## src/rtl/mac_result_collector.sv

```systemverilog
`default_nettype none
// ============================================================================
// Module   : mac_result_collector
// Purpose  : Sums a programmed number of signed MAC products into one result
//            and queues results in a small FIFO behind a valid/ready handshake.
//            Optional clamping with a sticky flag: define MAC_COLLECT_SAT_EN.
// Revision : 1.0 - initial release
// ============================================================================
module mac_result_collector #(
  parameter int DATA_WIDTH = 8,
  parameter int PROD_WIDTH = 2*DATA_WIDTH,
  parameter int ACC_WIDTH  = DATA_WIDTH+16,
  parameter int MAX_LEN    = 1024,
  parameter int FIFO_DEPTH = 4,
  parameter int LEN_W      = $clog2(MAX_LEN+1)
) (
  input  logic                  clk,
  input  logic                  reset,
  input  logic                  start,
  input  logic [LEN_W-1:0]      len,
  output logic                  busy,
  input  logic                  prod_valid,
  output logic                  prod_ready,
  input  logic [PROD_WIDTH-1:0] prod_in,
  output logic                  out_valid,
  input  logic                  out_ready,
  output logic [ACC_WIDTH-1:0]  out_data,
  output logic                  out_sat
);

  localparam int PTR_W = $clog2(FIFO_DEPTH);
  localparam logic [PTR_W:0] C_FULL = (PTR_W+1)'(FIFO_DEPTH);

  typedef enum logic [1:0] {IDLE = 2'd0, ACCUM = 2'd1, HOLD = 2'd2} state_t;

  state_t r_state, w_state_next;

  logic [ACC_WIDTH-1:0] r_acc;
  logic [LEN_W-1:0]     r_cnt;
  logic [LEN_W-1:0]     r_len;

  logic [ACC_WIDTH-1:0] r_mem [FIFO_DEPTH];
  logic [PTR_W-1:0]     r_wr_ptr;
  logic [PTR_W-1:0]     r_rd_ptr;
  logic [PTR_W:0]       r_count;

  logic                 w_start_ok;
  logic                 w_last;
  logic                 w_push;
  logic                 w_pop;
  logic [ACC_WIDTH-1:0] w_prod_ext;
  logic [ACC_WIDTH-1:0] w_acc_next;

  assign w_start_ok = start && (len != '0) && (32'(len) <= MAX_LEN);
  assign w_last     = (r_cnt == r_len - LEN_W'(1));
  assign w_prod_ext = {{(ACC_WIDTH-PROD_WIDTH){prod_in[PROD_WIDTH-1]}}, prod_in};
  assign w_push     = (r_state == HOLD) && (r_count != C_FULL);
  assign w_pop      = out_valid && out_ready;

`ifdef MAC_COLLECT_SAT_EN
  logic                 r_sat;
  logic                 r_sat_mem [FIFO_DEPTH];
  logic [ACC_WIDTH:0]   w_sum;
  logic                 w_clamp;

  // One guard bit: overflow when it disagrees with the result sign bit.
  assign w_sum   = {r_acc[ACC_WIDTH-1], r_acc} + {w_prod_ext[ACC_WIDTH-1], w_prod_ext};
  assign w_clamp = w_sum[ACC_WIDTH] != w_sum[ACC_WIDTH-1];

  always_comb begin
    w_acc_next = w_sum[ACC_WIDTH-1:0];
    if (w_clamp)
      w_acc_next = w_sum[ACC_WIDTH] ? {1'b1, {(ACC_WIDTH-1){1'b0}}}
                                    : {1'b0, {(ACC_WIDTH-1){1'b1}}};
  end

  always_ff @(posedge clk or negedge reset) begin
    if (!reset) begin
      r_sat <= 1'b0;
      for (int i = 0; i < FIFO_DEPTH; i++) r_sat_mem[i] <= 1'b0;
    end else begin
      if (r_state == IDLE && w_start_ok)
        r_sat <= 1'b0;
      else if (r_state == ACCUM && prod_valid && w_clamp)
        r_sat <= 1'b1;
      if (w_push)
        r_sat_mem[r_wr_ptr] <= r_sat;
    end
  end

  assign out_sat = r_sat_mem[r_rd_ptr];
`else
  assign w_acc_next = r_acc + w_prod_ext;
  assign out_sat    = 1'b0;
`endif

  always_ff @(posedge clk or negedge reset) begin
    if (!reset) r_state <= IDLE;
    else        r_state <= w_state_next;
  end

  always_comb begin
    w_state_next = r_state;
    busy         = 1'b0;
    prod_ready   = 1'b0;
    case (r_state)
      IDLE: begin
        if (w_start_ok) w_state_next = ACCUM;
      end
      ACCUM: begin
        busy       = 1'b1;
        prod_ready = 1'b1;
        if (prod_valid && w_last) w_state_next = HOLD;
      end
      HOLD: begin
        busy = 1'b1;
        if (w_push) w_state_next = IDLE;
      end
      default: w_state_next = IDLE;
    endcase
  end

  always_ff @(posedge clk or negedge reset) begin
    if (!reset) begin
      r_acc <= '0;
      r_cnt <= '0;
      r_len <= '0;
    end else if (r_state == IDLE && w_start_ok) begin
      r_acc <= '0;
      r_cnt <= '0;
      r_len <= len;
    end else if (r_state == ACCUM && prod_valid) begin
      r_acc <= w_acc_next;
      r_cnt <= r_cnt + LEN_W'(1);
    end
  end

  // Push is gated on the pre-pop count, so a full FIFO never bypasses.
  always_ff @(posedge clk or negedge reset) begin
    if (!reset) begin
      r_wr_ptr <= '0;
      r_rd_ptr <= '0;
      r_count  <= '0;
      for (int i = 0; i < FIFO_DEPTH; i++) r_mem[i] <= '0;
    end else begin
      if (w_push) begin
        r_mem[r_wr_ptr] <= r_acc;
        r_wr_ptr        <= r_wr_ptr + PTR_W'(1);
      end
      if (w_pop) r_rd_ptr <= r_rd_ptr + PTR_W'(1);
      case ({w_push, w_pop})
        2'b10:   r_count <= r_count + (PTR_W+1)'(1);
        2'b01:   r_count <= r_count - (PTR_W+1)'(1);
        default: r_count <= r_count;
      endcase
    end
  end

  assign out_valid = (r_count != '0);
  assign out_data  = r_mem[r_rd_ptr];

endmodule
`default_nettype wire

```

## config.mk

```make
export PLATFORM = asap7
export DESIGN_NAME = mac_result_collector
export DESIGN_NICKNAME = d
export VERILOG_FILES = /design/src/rtl/mac_result_collector.sv
export SDC_FILE = /design/constraint.sdc
export NUM_CORES = 1
export LEC_CHECK = 0
export ABC_AREA = 1
export BUFFER_PORTS_ARGS = -buffer_cell BUFx2_ASAP7_75t_R
export CAP_MARGIN = 20
export CORE_MARGIN = 1
export CORE_UTILIZATION = 55
export CORNER = TC
export DETAILED_ROUTE_END_ITERATION = 12
export PLACE_DENSITY = 0.82
export SLEW_MARGIN = 20
export SYNTH_ARGS = -nofsm -noshare
export SYNTH_HDL_FRONTEND = slang
export SYNTH_SLANG_ARGS = --single-unit
```

## constraint.sdc

```tcl
# times in ps, capacitances in fF
create_clock -name clk -period 720 [get_ports clk]
set_clock_uncertainty 5 [all_clocks]
set_input_delay 108 -clock clk [delete_from_list [all_inputs] [get_ports clk]]
set_output_delay 108 -clock clk [all_outputs]
set_load 2 [all_outputs]
```

## Word-level counts from Yosys, hierarchy flattened

Cells that the tools add are included.
W data, S select, Z words.

- Output and inout port bits: 28
- Input port bits: 32
- Flip-flop bits (word level): 151

- Add/subtract/negate cells: 7
- Bitwise logic cells: 2
- Equality and inequality tests: 9
- Muxes and demuxes: 17
- $lt $le $gt $ge: 4
- Reductions and logical operators: 15

Operators with widths:

| cell | count |
|---|---|
| $mux W24 | 5 |
| $bwmux W96 | 1 |
| $bmux W24 S2 | 1 |
| $demux W24 S2 | 1 |
| $add A24 B24 Y24 | 1 |
| $mux W11 | 2 |
| $add A11 B1 Y11 const B | 1 |
| $eq A11 B11 Y1 | 1 |
| $le A11 B11 Y1 const B | 1 |
| $reduce_bool A11 Y1 | 1 |
| $sub A11 B1 Y11 const B | 1 |
| $logic_and A1 B1 Y1 | 8 |
| $ge A3 B3 Y1 const B | 2 |
| $mux W2 | 3 |
| $ne A2 B2 Y1 const B | 3 |
| $not A2 Y3 | 2 |
| $pmux W2 S3 | 1 |
| $pmux W3 S2 | 1 |
| $add A2 B1 Y2 const B | 2 |
| $eq A2 B1 Y1 const B | 2 |
| $eq A2 B2 Y1 const B | 2 |
| $reduce_bool A2 Y1 | 2 |
| $add A3 B1 Y3 const B | 1 |
| $lt A3 B1 Y1 const B | 1 |
| 7 further kinds | 8 |

## Longest topological paths before layout

Gate-level depths: netlist of the first run.

- Word-level depth: 6
- Gate-level depth with buffers: 11

## Worst setup path before layout of the first run

OpenSTA, ideal clock, no wires.

- Kind: input -> register
- From: input len[9]
- To: register r_cnt[4]
- Stages: 9
- Slack: 369.9 ps
- Data arrival time: 316.6 ps
- Data required time: 686.5 ps
- Path through: OR4x1 NOR3x1 NOR2x1 NAND2x1 INVx2 NAND2x2 NAND2x2 BUFx6f OAI21x1

- Word-level cells in the longest chain between the ends: 5
- Elaborated cells between the ends (all ways): 7
- Classes of those cells: order compare (1); mux (1); reduce/logical (5)

RTL lines:

| item | line | text |
|---|---|---|
| start, declared | 20 | `input logic [LEN_W-1:0] len,` |
| branches (longest 2 deep; another with $le A11 B11 Y1) | - |  |
| $logic_and A1 B1 Y1 (*) | 54 | `assign w_start_ok = start && (len != '0) && (32'(len) <= MAX_LEN);` |
| $logic_and A1 B1 Y1 (*) | 128 | `end else if (r_state == IDLE && w_start_ok) begin` |
| $mux W11 or $reduce_bool A2 Y1 (tied branches) | - |  |
| end signal, assigned | 134 | `r_cnt <= r_cnt + LEN_W'(1);` |
| end, declared | 39 | `logic [LEN_W-1:0] r_cnt;` |

Every way passes the cells marked *.
A chain may end at the register's enable or synchronous reset.

## Worst setup path in the final report of the first run

- From: register r_rd_ptr[0]
- To: output out_data[2]

- Word-level cells in the longest chain between the ends: 4

RTL lines:

| item | line | text |
|---|---|---|
| start, declared | 44 | `logic [PTR_W-1:0] r_rd_ptr;` |
| start signal, assigned | 150 | `if (w_pop) r_rd_ptr <= r_rd_ptr + PTR_W'(1);` |
| $not A2 Y3 (not written as such) | 160 | `assign out_data = r_mem[r_rd_ptr];` |
| $bmux W24 S2 | 160 |  |
| $mux W24 (not written as such) (2 in series) | 160 |  |
| end, declared | 27 | `output logic [ACC_WIDTH-1:0] out_data,` |

Every way passes these cells. The select of a mux whose other input is x is not followed.

==> impl_summary.txt, run 1 <==
----------------------------------------------------
[Critical path]
  Cell with the largest stage delay on the worst path ... DFFASRHQNx1_ASAP7_75t_R
  CP most frequent cell ... AO21x1_ASAP7_75t_R
  Crit Path Max Fanout ... 26
  Number of cells on the worst reg-to-reg path ... 6
  Start of the worst register-to-register path ... r_state[0]
  Biggest cell delay along the critical path ... 140 ps
  Delay-heaviest family, CP ... buffers and inverters
  Cell-by-cell listing of the critical path ... INVx1, AO21x1, AO21x1, NAND2x1, BUFx2
  Data arrival at the endpoint of the critical path ... 476 ps
  Critical register-to-register path endpoint ... r_acc[7]
  Required time worst endpoint ... 607 ps
  Count of buffer and inverter cells on the critical path ... 2
  Startpoint Class ... flip-flop
  Critical path endpoint category ... primary output
  Critical path class ... flip-flop to primary output
  Flop2flop setup slack ... 288 ps

[Flow run]
  Max-cap violations ... 0

[Drt]
  Vias/cell ... 7.01
  DR DRC count ... 0
  Post-DR wirelength/cell ... 1.87 um
  Initial DRC count ... 201
  Vias post-DR ... 9442
  Post-detailed-route count of antenna-violating nets ... 0
  First drt pass iteration count ... 4
  Total Routed Length ... 2.52 mm

[Timing]
  Setup TNS ... 0 ps
  Highest Clock Rate ... 1.70 GHz
  Number of hold violations in the final report ... 0
  RSZ-0062 raised after global routing ... no
  Relative slew margins ... 0.316
  Final setup slack of the worst path ... 131 ps
  Final Max Slew Viols ... 0
  Share of the cycle needed by the critical path after routing ... 0.818
  Slew of the pin with the lowest slew margin ... 219 ps
  Clock period minus final worst setup slack ... 589 ps
  Setup violators final ... 0

[Logic synthesis]
  Post-synthesis register bit count ... 151
  Post-synthesis instance area ... 140 um2
  Area share of the largest cell type after synthesis ... 0.410
  Share of flip-flops with an asynchronous set or reset after synthesis ... 1.00
  Number of warning messages in the yosys log ... 1
  Number of instances in the synthesized netlist ... 1028
  Netlist cell types ... 27
  Sequential area share after synthesis ... 0.410
  Post-synth top flop ... DFFASRHQNx1_ASAP7_75t_R
  Avg Synthesized Cell Area ... 0.136 um2
  Cell types with the largest area share after synthesis ... DFFASRHQNx1_ASAP7_75t_R, AO21x1_ASAP7_75t_R, NOR2x1_ASAP7_75t_R
  Yosys top cell by area ... DFFASRHQNx1_ASAP7_75t_R

[Floorplan]
  Number of top-level pins ... 60
  Initial cell density of the core ... 0.562
  Row count ... 58
  Core region area ... 249 um2
  Area enclosed by the die boundary ... 322 um2
  Chip width ... 17.9 um
  Die Y ... 17.9 um

[Placed design]
  Detailed placer's ending HPWL ... 1.81 mm
  Post-place setup slack ... 214 ps
  Final weighted congestion in routability-driven placement ... 0.559
  # port buffers ... 58

[Cells and area]
  Area growth from synthesis to layout ... 12.7%
  Ratio of cells with drive above 1 in the final layout ... 0.154
  Antenna cell count ... 0
  Post-Route Utilization ... 0.634
  Most frequent cells in the layout ... AO21x1_ASAP7_75t_R, NOR2x1_ASAP7_75t_R, DFFASRHQNx1_ASAP7_75t_R, TIEHIx1_ASAP7_75t_R, NAND2x1_ASAP7_75t_R
  Commonest non-fill, non-tap cell in the layout ... AO21x1_ASAP7_75t_R
  Filler cell count in the final layout ... 1262
  Total number of nets in the final design ... 1251

[CTS]
  Post-CTS Hold Fix Bufs ... 0
  Post-CTS clock slew at the launch and capture registers of the worst setup and hold paths ... 18 ps
  # H-tree levels ... 4
  TritonCTS clock tree ... done
  # resized after CTS ... 0
  Post-CTS setup buffer count ... 0
  Worst-skew pair later-pin latency ... 87 ps
  CTS Buf Count ... 17
  TritonCTS sink count ... 151
  Clock tree root buffer cell ... BUFx4_ASAP7_75t_R
  Maximum count of clock buffers along a single path ... 2

[Power]
  Power density relative to cell area ... 7860 nW/um2
  Worst-case vdd ir drop ... 2910 uV
  Overall Power ... 1.24 mW
  Leakage dissipation ... 106 nW

[Global route]
  Total gr overflow ... 0
  First-pass GRT wire length ... 4.15 mm
  Overall Global Routing Usage ... 0.0976
  Vias in the first global route ... 8653
  Largest net degree at the start of global routing ... 109

[Outcome]
  Result of the run ... finished, final reports clean

[Hold path]
  Tightest Hold Check Type ... primary input to asynchronous set/reset pin

----------------------------------------------------
-- synthesized netlist by cell type, types with 8 or more instances --
cell type	n
BUFx2_ASAP7_75t_R	32
AND2x2_ASAP7_75t_R	27
XNOR2x2_ASAP7_75t_R	13
INVx1_ASAP7_75t_R	88
OAI21x1_ASAP7_75t_R	56
OAI22x1_ASAP7_75t_R	14
XOR2x2_ASAP7_75t_R	35
AOI21x1_ASAP7_75t_R	39
AND3x1_ASAP7_75t_R	21
AO21x1_ASAP7_75t_R	216
OR3x1_ASAP7_75t_R	8
NAND3x1_ASAP7_75t_R	25
OA21x2_ASAP7_75t_R	10
BUFx3_ASAP7_75t_R	13
NOR2x1_ASAP7_75t_R	159
NAND2x1_ASAP7_75t_R	99
DFFASRHQNx1_ASAP7_75t_R	151
-- worst max-delay path by stage --
stage / from / end / slack, ps / cells past startpoint
after global placement: len[9] / r_acc[10] / 215 / 9
after floorplan: len[9] / r_cnt[4] / 370 / 9
final: r_rd_ptr[0] / out_data[2] / 131 / 5
after global routing: r_rd_ptr[0] / out_data[2] / 113 / 5
after CTS: r_rd_ptr[0] / out_data[2] / 133 / 5
after detailed placement: len[9] / r_acc[10] / 214 / 9
-- where the power goes --
| group | total [mW] | switching (mW) | internal (mW) |
|---|---|---|---|
| combinational | 0.691 | 0.394 | 0.296 |
| sequential | 0.317 | 0.0683 | 0.249 |
| clock | 0.231 | 0.115 | 0.116 |
| total | 1.24 | 0.577 | 0.661 |
-- worst reg2reg max path, delay by kind of cell, from the launching register on --
kind	cells	stage delay [ps]
buffers and inverters	3	164
and+or+nand+nor	2	139
DFF	1	78
AOI/OAI and AO/OA	1	35
-- routing by layer --
metal	wire (um)	global-route usage	up-vias
M1	-	-	3602
M2	906	0.234	5224
M3	1300	0.202	567
M4	273	0.0239	49
M5	40	0.0184	0
M6	0	0	0
M7	0	0	-
-- cell type report --
class | count | area (um2) | area share
flip-flops and latches | 151 | 57.2 | 0.363
tie cells | 152 | 6.65 | 0.0422
multi-input cells | 738 | 74.6 | 0.473
well taps | 116 | 3.38 | 0.0215
clock buffers | 18 | 3.57 | 0.0227
clock inverters | 14 | 2.58 | 0.0164
repair buffers | 69 | 5.63 | 0.0357
inverters | 89 | 3.91 | 0.0248
-- per-stage QoR --
step | area, um2 | hold WS, ps | std cells
6_report | 158 | 32.3 | 1347
5_1_grt | 158 | 31.2 | 1347
4_1_cts | 157 | 36.8 | 1346
3_5_place_dp | 151 | 56.9 | 1314
3_3_place_gp | 151 | 55.5 | 1314
2_1_floorplan | 146 | 53.0 | 1178
-- state kept, by name, summed over array words and instances (netlist names) --
register,count
r_mem,96
r_acc,24
r_cnt,11
r_len,11
r_count,3
r_rd_ptr,2
r_state,2
r_wr_ptr,2
-- cell families after synthesis --
family / after synthesis / synth area share
and+or+nand+nor: 351 / 0.238
xor gates and xnor gates: 48 / 0.0551
DFF: 151 / 0.410
other: 2 / 0.000626
buffers and inverters: 137 / 0.0559
AOI/OAI and AO/OA: 338 / 0.239
adders and majority gates: 1 / 0.00146
No activity file was read; power rests on OpenSTA's default activity.
==> run 2: changes to the inputs <==
--- a/config.mk
+++ b/config.mk
@@ -12,7 +12,7 @@
 export CORE_UTILIZATION = 55
 export CORNER = TC
 export DETAILED_ROUTE_END_ITERATION = 12
-export PLACE_DENSITY = 0.82
+export PLACE_DENSITY = 0.85
 export SLEW_MARGIN = 20
 export SYNTH_ARGS = -nofsm -noshare
 export SYNTH_HDL_FRONTEND = slang
==> constraint.sdc (replaced) <==
# times in ps, capacitances in fF
create_clock -name clk -period 510 [get_ports clk]
set_clock_uncertainty 5 [all_clocks]
set_input_delay 76.5 -clock clk [delete_from_list [all_inputs] [get_ports clk]]
set_output_delay 76.5 -clock clk [all_outputs]
set_load 2 [all_outputs]
==> run 2 against run 1 <==
- first-iteration DRC count is 31% higher
- power rose by 42%
- core utilization grew 0.25 points
- non-clock buffer count increased by 3
- largest power group unchanged
- highest routed layer unchanged
- cell area rose by 0.39%
- critical path depth increased by 1
==> impl_summary.txt, run 2 (same netlist as run 1, synthesis figures left out) <==
----------------------------------------------------
[Drt]
  Vias/cell ... 7.04
  Initial DRC count ... 263
  First drt pass iteration count ... 4
  Vias post-DR ... 9503
  Post-DR wirelength/cell ... 1.89 um
  Total Routed Length ... 2.55 mm
  DR DRC count ... 0
  Post-detailed-route count of antenna-violating nets ... 0

[Critical path]
  CP most frequent cell ... AO21x1_ASAP7_75t_R
  Critical path class ... flip-flop to primary output
  Delay-heaviest family, CP ... buffers and inverters
  Startpoint Class ... flip-flop
  Biggest cell delay along the critical path ... 81 ps
  Data arrival at the endpoint of the critical path ... 353 ps
  Crit Path Max Fanout ... 49
  Count of buffer and inverter cells on the critical path ... 3
  Cell with the largest stage delay on the worst path ... DFFASRHQNx1_ASAP7_75t_R
  Cell-by-cell listing of the critical path ... INVx1, BUFx3, AO21x1, AO21x1, NAND2x1, BUFx2
  Required time worst endpoint ... 429 ps
  Critical path endpoint category ... primary output

[Hold path]
  Tightest Hold Check Type ... primary input to asynchronous set/reset pin

[Global route]
  First-pass GRT wire length ... 4.20 mm
  Vias in the first global route ... 8783
  Overall Global Routing Usage ... 0.0984
  Total gr overflow ... 0
  Largest net degree at the start of global routing ... 113

[Power]
  Overall Power ... 1.75 mW
  Leakage dissipation ... 107 nW
  Power density relative to cell area ... 11100 nW/um2
  Worst-case vdd ir drop ... 3700 uV

[Placed design]
  Final weighted congestion in routability-driven placement ... 0.542
  Detailed placer's ending HPWL ... 1.79 mm
  # port buffers ... 58

[Cells and area]
  Most frequent cells in the layout ... AO21x1_ASAP7_75t_R, NOR2x1_ASAP7_75t_R, DFFASRHQNx1_ASAP7_75t_R, TIEHIx1_ASAP7_75t_R, NAND2x1_ASAP7_75t_R
  Total number of nets in the final design ... 1254
  Commonest non-fill, non-tap cell in the layout ... AO21x1_ASAP7_75t_R
  Top reg by flops ... r_mem
  Number of flip-flops under the largest register name ... 96
  Ratio of cells with drive above 1 in the final layout ... 0.156
  Top flop regs ... r_mem x96, r_acc x24
  Antenna cell count ... 0
  Area growth from synthesis to layout ... 13.2%
  Filler cell count in the final layout ... 1237

[CTS]
  Maximum count of clock buffers along a single path ... 2
  Worst-skew pair later-pin latency ... 86 ps
  # resized after CTS ... 0
  Post-CTS Hold Fix Bufs ... 0
  Post-CTS clock slew at the launch and capture registers of the worst setup and hold paths ... 18 ps
  Clock tree root buffer cell ... BUFx4_ASAP7_75t_R
  TritonCTS clock tree ... done
  TritonCTS sink count ... 151
  Post-CTS setup buffer count ... 0
  CTS Buf Count ... 17
  # H-tree levels ... 4

[Floorplan]
  Core region area ... 249 um2
  Initial cell density of the core ... 0.562
  Chip width ... 17.9 um
  Die Y ... 17.9 um
  Number of top-level pins ... 60
  Area enclosed by the die boundary ... 322 um2
  Row count ... 58

[Timing]
  Clock period minus final worst setup slack ... 435 ps
  Setup violators final ... 0
  Share of the cycle needed by the critical path after routing ... 0.852
  Highest Clock Rate ... 2.30 GHz
  Setup TNS ... 0 ps
  RSZ-0062 raised after global routing ... no
  Number of hold violations in the final report ... 0
  Slew of the pin with the lowest slew margin ... 223 ps
  Final Max Slew Viols ... 0
  Relative slew margins ... 0.303

[Outcome]
  Result of the run ... finished, final reports clean

[Flow run]
  Max-cap violations ... 0

----------------------------------------------------
[run 2: cell types whose count changed in the layout (fill, tap and decap cells not counted), sizes merged]
cell	before	now
CKINVDC	5	6
INV	98	97
BUF	87	90
[run 2: through the flow]
step           utilization  hold slack [ps]  worst slack (ps)  instance area, um2  instances
4_1_cts              0.634             5.50              75.1                 158       1349
3_3_place_gp         0.609             55.6               135                 151       1317
2_1_floorplan            -             50.3               191                 146       1178
6_report             0.636             5.09              75.4                 158       1350
5_1_grt              0.636             2.05              63.6                 158       1350
3_5_place_dp         0.609             56.7               128                 151       1317
[run 2: cell type report]
class / count / area (um2) / share of cell area
tie: 152 / 6.65 / 0.0420
multi-input combinational: 738 / 74.6 / 0.472
timing repair buffer: 72 / 6.07 / 0.0383
sequential: 151 / 57.2 / 0.362
inverter: 89 / 3.91 / 0.0247
tap: 116 / 3.38 / 0.0214
clock inverter: 14 / 2.78 / 0.0176
clock buffer: 18 / 3.54 / 0.0224
[run 2: layer usage]
metal,global-route usage,up-vias,wire length [um]
M7,0,-,0
M6,0,0,0
M5,0.0182,0,41
M4,0.0226,46,275
M3,0.210,575,1320
M2,0.229,5274,913
M1,-,3608,-
[run 2: power breakdown]
| part | switching (mW) | leakage [nW] | internal (mW) | total (mW) |
|---|---|---|---|---|
| sequential | 0.0888 | 22.7 | 0.351 | 0.440 |
| clock | 0.162 | 7.27 | 0.162 | 0.325 |
| combinational | 0.571 | 77.1 | 0.419 | 0.990 |
[run 2: final timing paths]
kind,start,end,slack (ps),depth (start not counted)
worst max-delay path,r_rd_ptr[1],out_data[18],75,6
worst min-delay path,reset,r_len[5],5,1
worst max register to register,r_count[1],r_mem[19],138,7
worst min register to register,r_count[1],r_count[1],56,1
max in group asynchronous,reset,r_mem[42],305,3
min in group clk,len[1],r_len[1],10,2
[run 2: worst reg2reg max path: cells and delay by family, from the launching register on]
kind	cells	stage delay (ps)
and+or+nand+nor	5	198
DFF	1	71
buffers and inverters	1	62
AOI/OAI and AO/OA	1	28
==> run 3: changes to the inputs <==
--- a/config.mk
+++ b/config.mk
@@ -9,10 +9,10 @@
 export BUFFER_PORTS_ARGS = -buffer_cell BUFx2_ASAP7_75t_R
 export CAP_MARGIN = 20
 export CORE_MARGIN = 1
-export CORE_UTILIZATION = 55
+export CORE_UTILIZATION = 40
 export CORNER = TC
 export DETAILED_ROUTE_END_ITERATION = 12
-export PLACE_DENSITY = 0.85
+export PLACE_DENSITY = 0.65
 export SLEW_MARGIN = 20
 export SYNTH_ARGS = -nofsm -noshare
 export SYNTH_HDL_FRONTEND = slang
==> constraint.sdc (replaced) <==
# times in ps, capacitances in fF
create_clock -name clk -period 560 [get_ports clk]
set_clock_uncertainty 5 [all_clocks]
set_input_delay 84 -clock clk [delete_from_list [all_inputs] [get_ports clk]]
set_output_delay 84 -clock clk [all_outputs]
set_load 2 [all_outputs]
==> run 3 against run 2 <==
- cell area is 0.16% lower
- critical path depth did not move
- non-clock buffer count decreased by 2
- sequential cell count unchanged
- core utilization shrank 17 points
- wire length is 3.2% higher
- register-to-register slack gained 20 ps
- die area grew 33%
- sequential share of layout area grew 0.057 points
- via count shrank 3.8%
==> impl_summary.txt, run 3 (same netlist as run 1, synthesis figures left out) <==
----------------------------------------------------
[Outcome]
  Result of the run ... finished, final reports clean

[Drt]
  Total Routed Length ... 2.63 mm
  DR DRC count ... 0
  Post-detailed-route count of antenna-violating nets ... 0
  First drt pass iteration count ... 4
  Vias/cell ... 6.69
  Post-DR wirelength/cell ... 1.92 um
  Initial DRC count ... 194
  Vias post-DR ... 9140

[Timing]
  Clock period minus final worst setup slack ... 432 ps
  Number of hold violations in the final report ... 0
  Slew of the pin with the lowest slew margin ... 237 ps
  RSZ-0062 raised after global routing ... no
  Final Max Slew Viols ... 0
  Highest Clock Rate ... 2.31 GHz
  Setup violators final ... 0
  Final hold slack ... 14.4 ps
  Relative slew margins ... 0.258
  Final setup slack of the worst path ... 128 ps
  Setup TNS ... 0 ps
  Share of the cycle needed by the critical path after routing ... 0.772

[Floorplan]
  Area enclosed by the die boundary ... 428 um2
  Initial cell density of the core ... 0.409
  Row count ... 68
  Number of top-level pins ... 60
  Core region area ... 342 um2
  Die Y ... 20.7 um
  Chip width ... 20.7 um

[CTS]
  Post-CTS setup buffer count ... 0
  CTS Buf Count ... 17
  Post-CTS clock slew at the launch and capture registers of the worst setup and hold paths ... 16 ps
  TritonCTS sink count ... 151
  Worst-skew pair later-pin latency ... 87 ps
  Maximum count of clock buffers along a single path ... 2
  Clock tree root buffer cell ... BUFx4_ASAP7_75t_R
  TritonCTS clock tree ... done
  # resized after CTS ... 0
  Post-CTS Hold Fix Bufs ... 0
  # H-tree levels ... 4

[Cells and area]
  Commonest non-fill, non-tap cell in the layout ... AO21x1_ASAP7_75t_R
  Ratio of cells with drive above 1 in the final layout ... 0.155
  Antenna cell count ... 0
  Total number of nets in the final design ... 1252
  Most frequent cells in the layout ... AO21x1_ASAP7_75t_R, NOR2x1_ASAP7_75t_R, DFFASRHQNx1_ASAP7_75t_R, TIEHIx1_ASAP7_75t_R, NAND2x1_ASAP7_75t_R
  Top reg by flops ... r_mem
  Top flop regs ... r_mem x96, r_acc x24
  Area growth from synthesis to layout ... 13.0%
  Number of flip-flops under the largest register name ... 96

[Placed design]
  Post-place setup slack ... 156 ps
  Final weighted congestion in routability-driven placement ... 0.537
  # port buffers ... 58
  Detailed placer's ending HPWL ... 1.83 mm

[Critical path]
  Critical path class ... flip-flop to primary output
  Crit Path Max Fanout ... 14
  Required time worst endpoint ... 471 ps
  Critical path endpoint category ... primary output
  Startpoint Class ... flip-flop
  Data arrival at the endpoint of the critical path ... 343 ps

[Global route]
  Total gr overflow ... 0
  First-pass GRT wire length ... 4.27 mm
  Vias in the first global route ... 8565
  Overall Global Routing Usage ... 0.0767
  Largest net degree at the start of global routing ... 72

[Flow run]
  Max-cap violations ... 0

[Power]
  Worst-case vdd ir drop ... 2900 uV
  Leakage dissipation ... 107 nW
  Power density relative to cell area ... 10200 nW/um2

[Hold path]
  Tightest Hold Check Type ... primary input to asynchronous set/reset pin

----------------------------------------------------
-- run 3: worst max-delay path: stages (launching register included) --
cell,delay [ps]
DFFASRHQNx1_ASAP7_75t_R,61
INVx1_ASAP7_75t_R,49
BUFx3_ASAP7_75t_R,52
AO21x1_ASAP7_75t_R,27
AO21x1_ASAP7_75t_R,24
NAND2x1_ASAP7_75t_R,16
BUFx2_ASAP7_75t_R,23
-- run 3: metal layers --
metal  part of all wire  wire length [um]  track usage  vias to the layer above
M7                    0                 0            0                        -
M6                    0                 0            0                        0
M5                0.019                51       0.0177                        0
M4                0.069               182       0.0183                       48
M3                 0.50              1320        0.157                      347
M2                 0.41              1080        0.181                     5142
M1                    -                 -            -                     3603
-- run 3: final timing paths --
path / start / end / slack, ps / cells past startpoint
worst max-delay path: r_rd_ptr[0] / out_data[9] / 128 / 6
worst min-delay path: reset / r_mem[68] / 14 / 1
worst max register to register: r_state[0] / r_acc[7] / 158 / 7
worst min register to register: r_acc[5] / r_acc[5] / 56 / 1
max in group asynchronous: reset / r_count[1] / 398 / 2
min in group clk: len[6] / r_len[6] / 19 / 2
-- run 3: power breakdown --
group	internal, mW	switching, mW
registers	0.320	0.0786
logic	0.377	0.519
clock network	0.194	0.129
-- run 3: area by class of cell --
cell class | instances | area [um2]
multi-input combinational | 738 | 74.6
tie | 152 | 6.65
fill | 1815 | 184
tap | 136 | 3.97
clock buffer | 26 | 5.15
inverter | 89 | 3.92
clock inverter | 5 | 0.919
sequential | 151 | 57.2
timing repair buffer | 70 | 5.48
-- run 3: metrics by stage --
| stage | std cells | util | total power [mW] | cell area (um2) |
|---|---|---|---|---|
| global placement | 1336 | 0.444 | 1.30 | 152 |
| finish | 1367 | 0.462 | 1.62 | 158 |
| detailed placement | 1336 | 0.444 | 1.31 | 152 |
| CTS | 1367 | 0.462 | 1.63 | 158 |
| global route | 1367 | 0.462 | 1.69 | 158 |
| floorplan | 1178 | - | 1.18 | 146 |
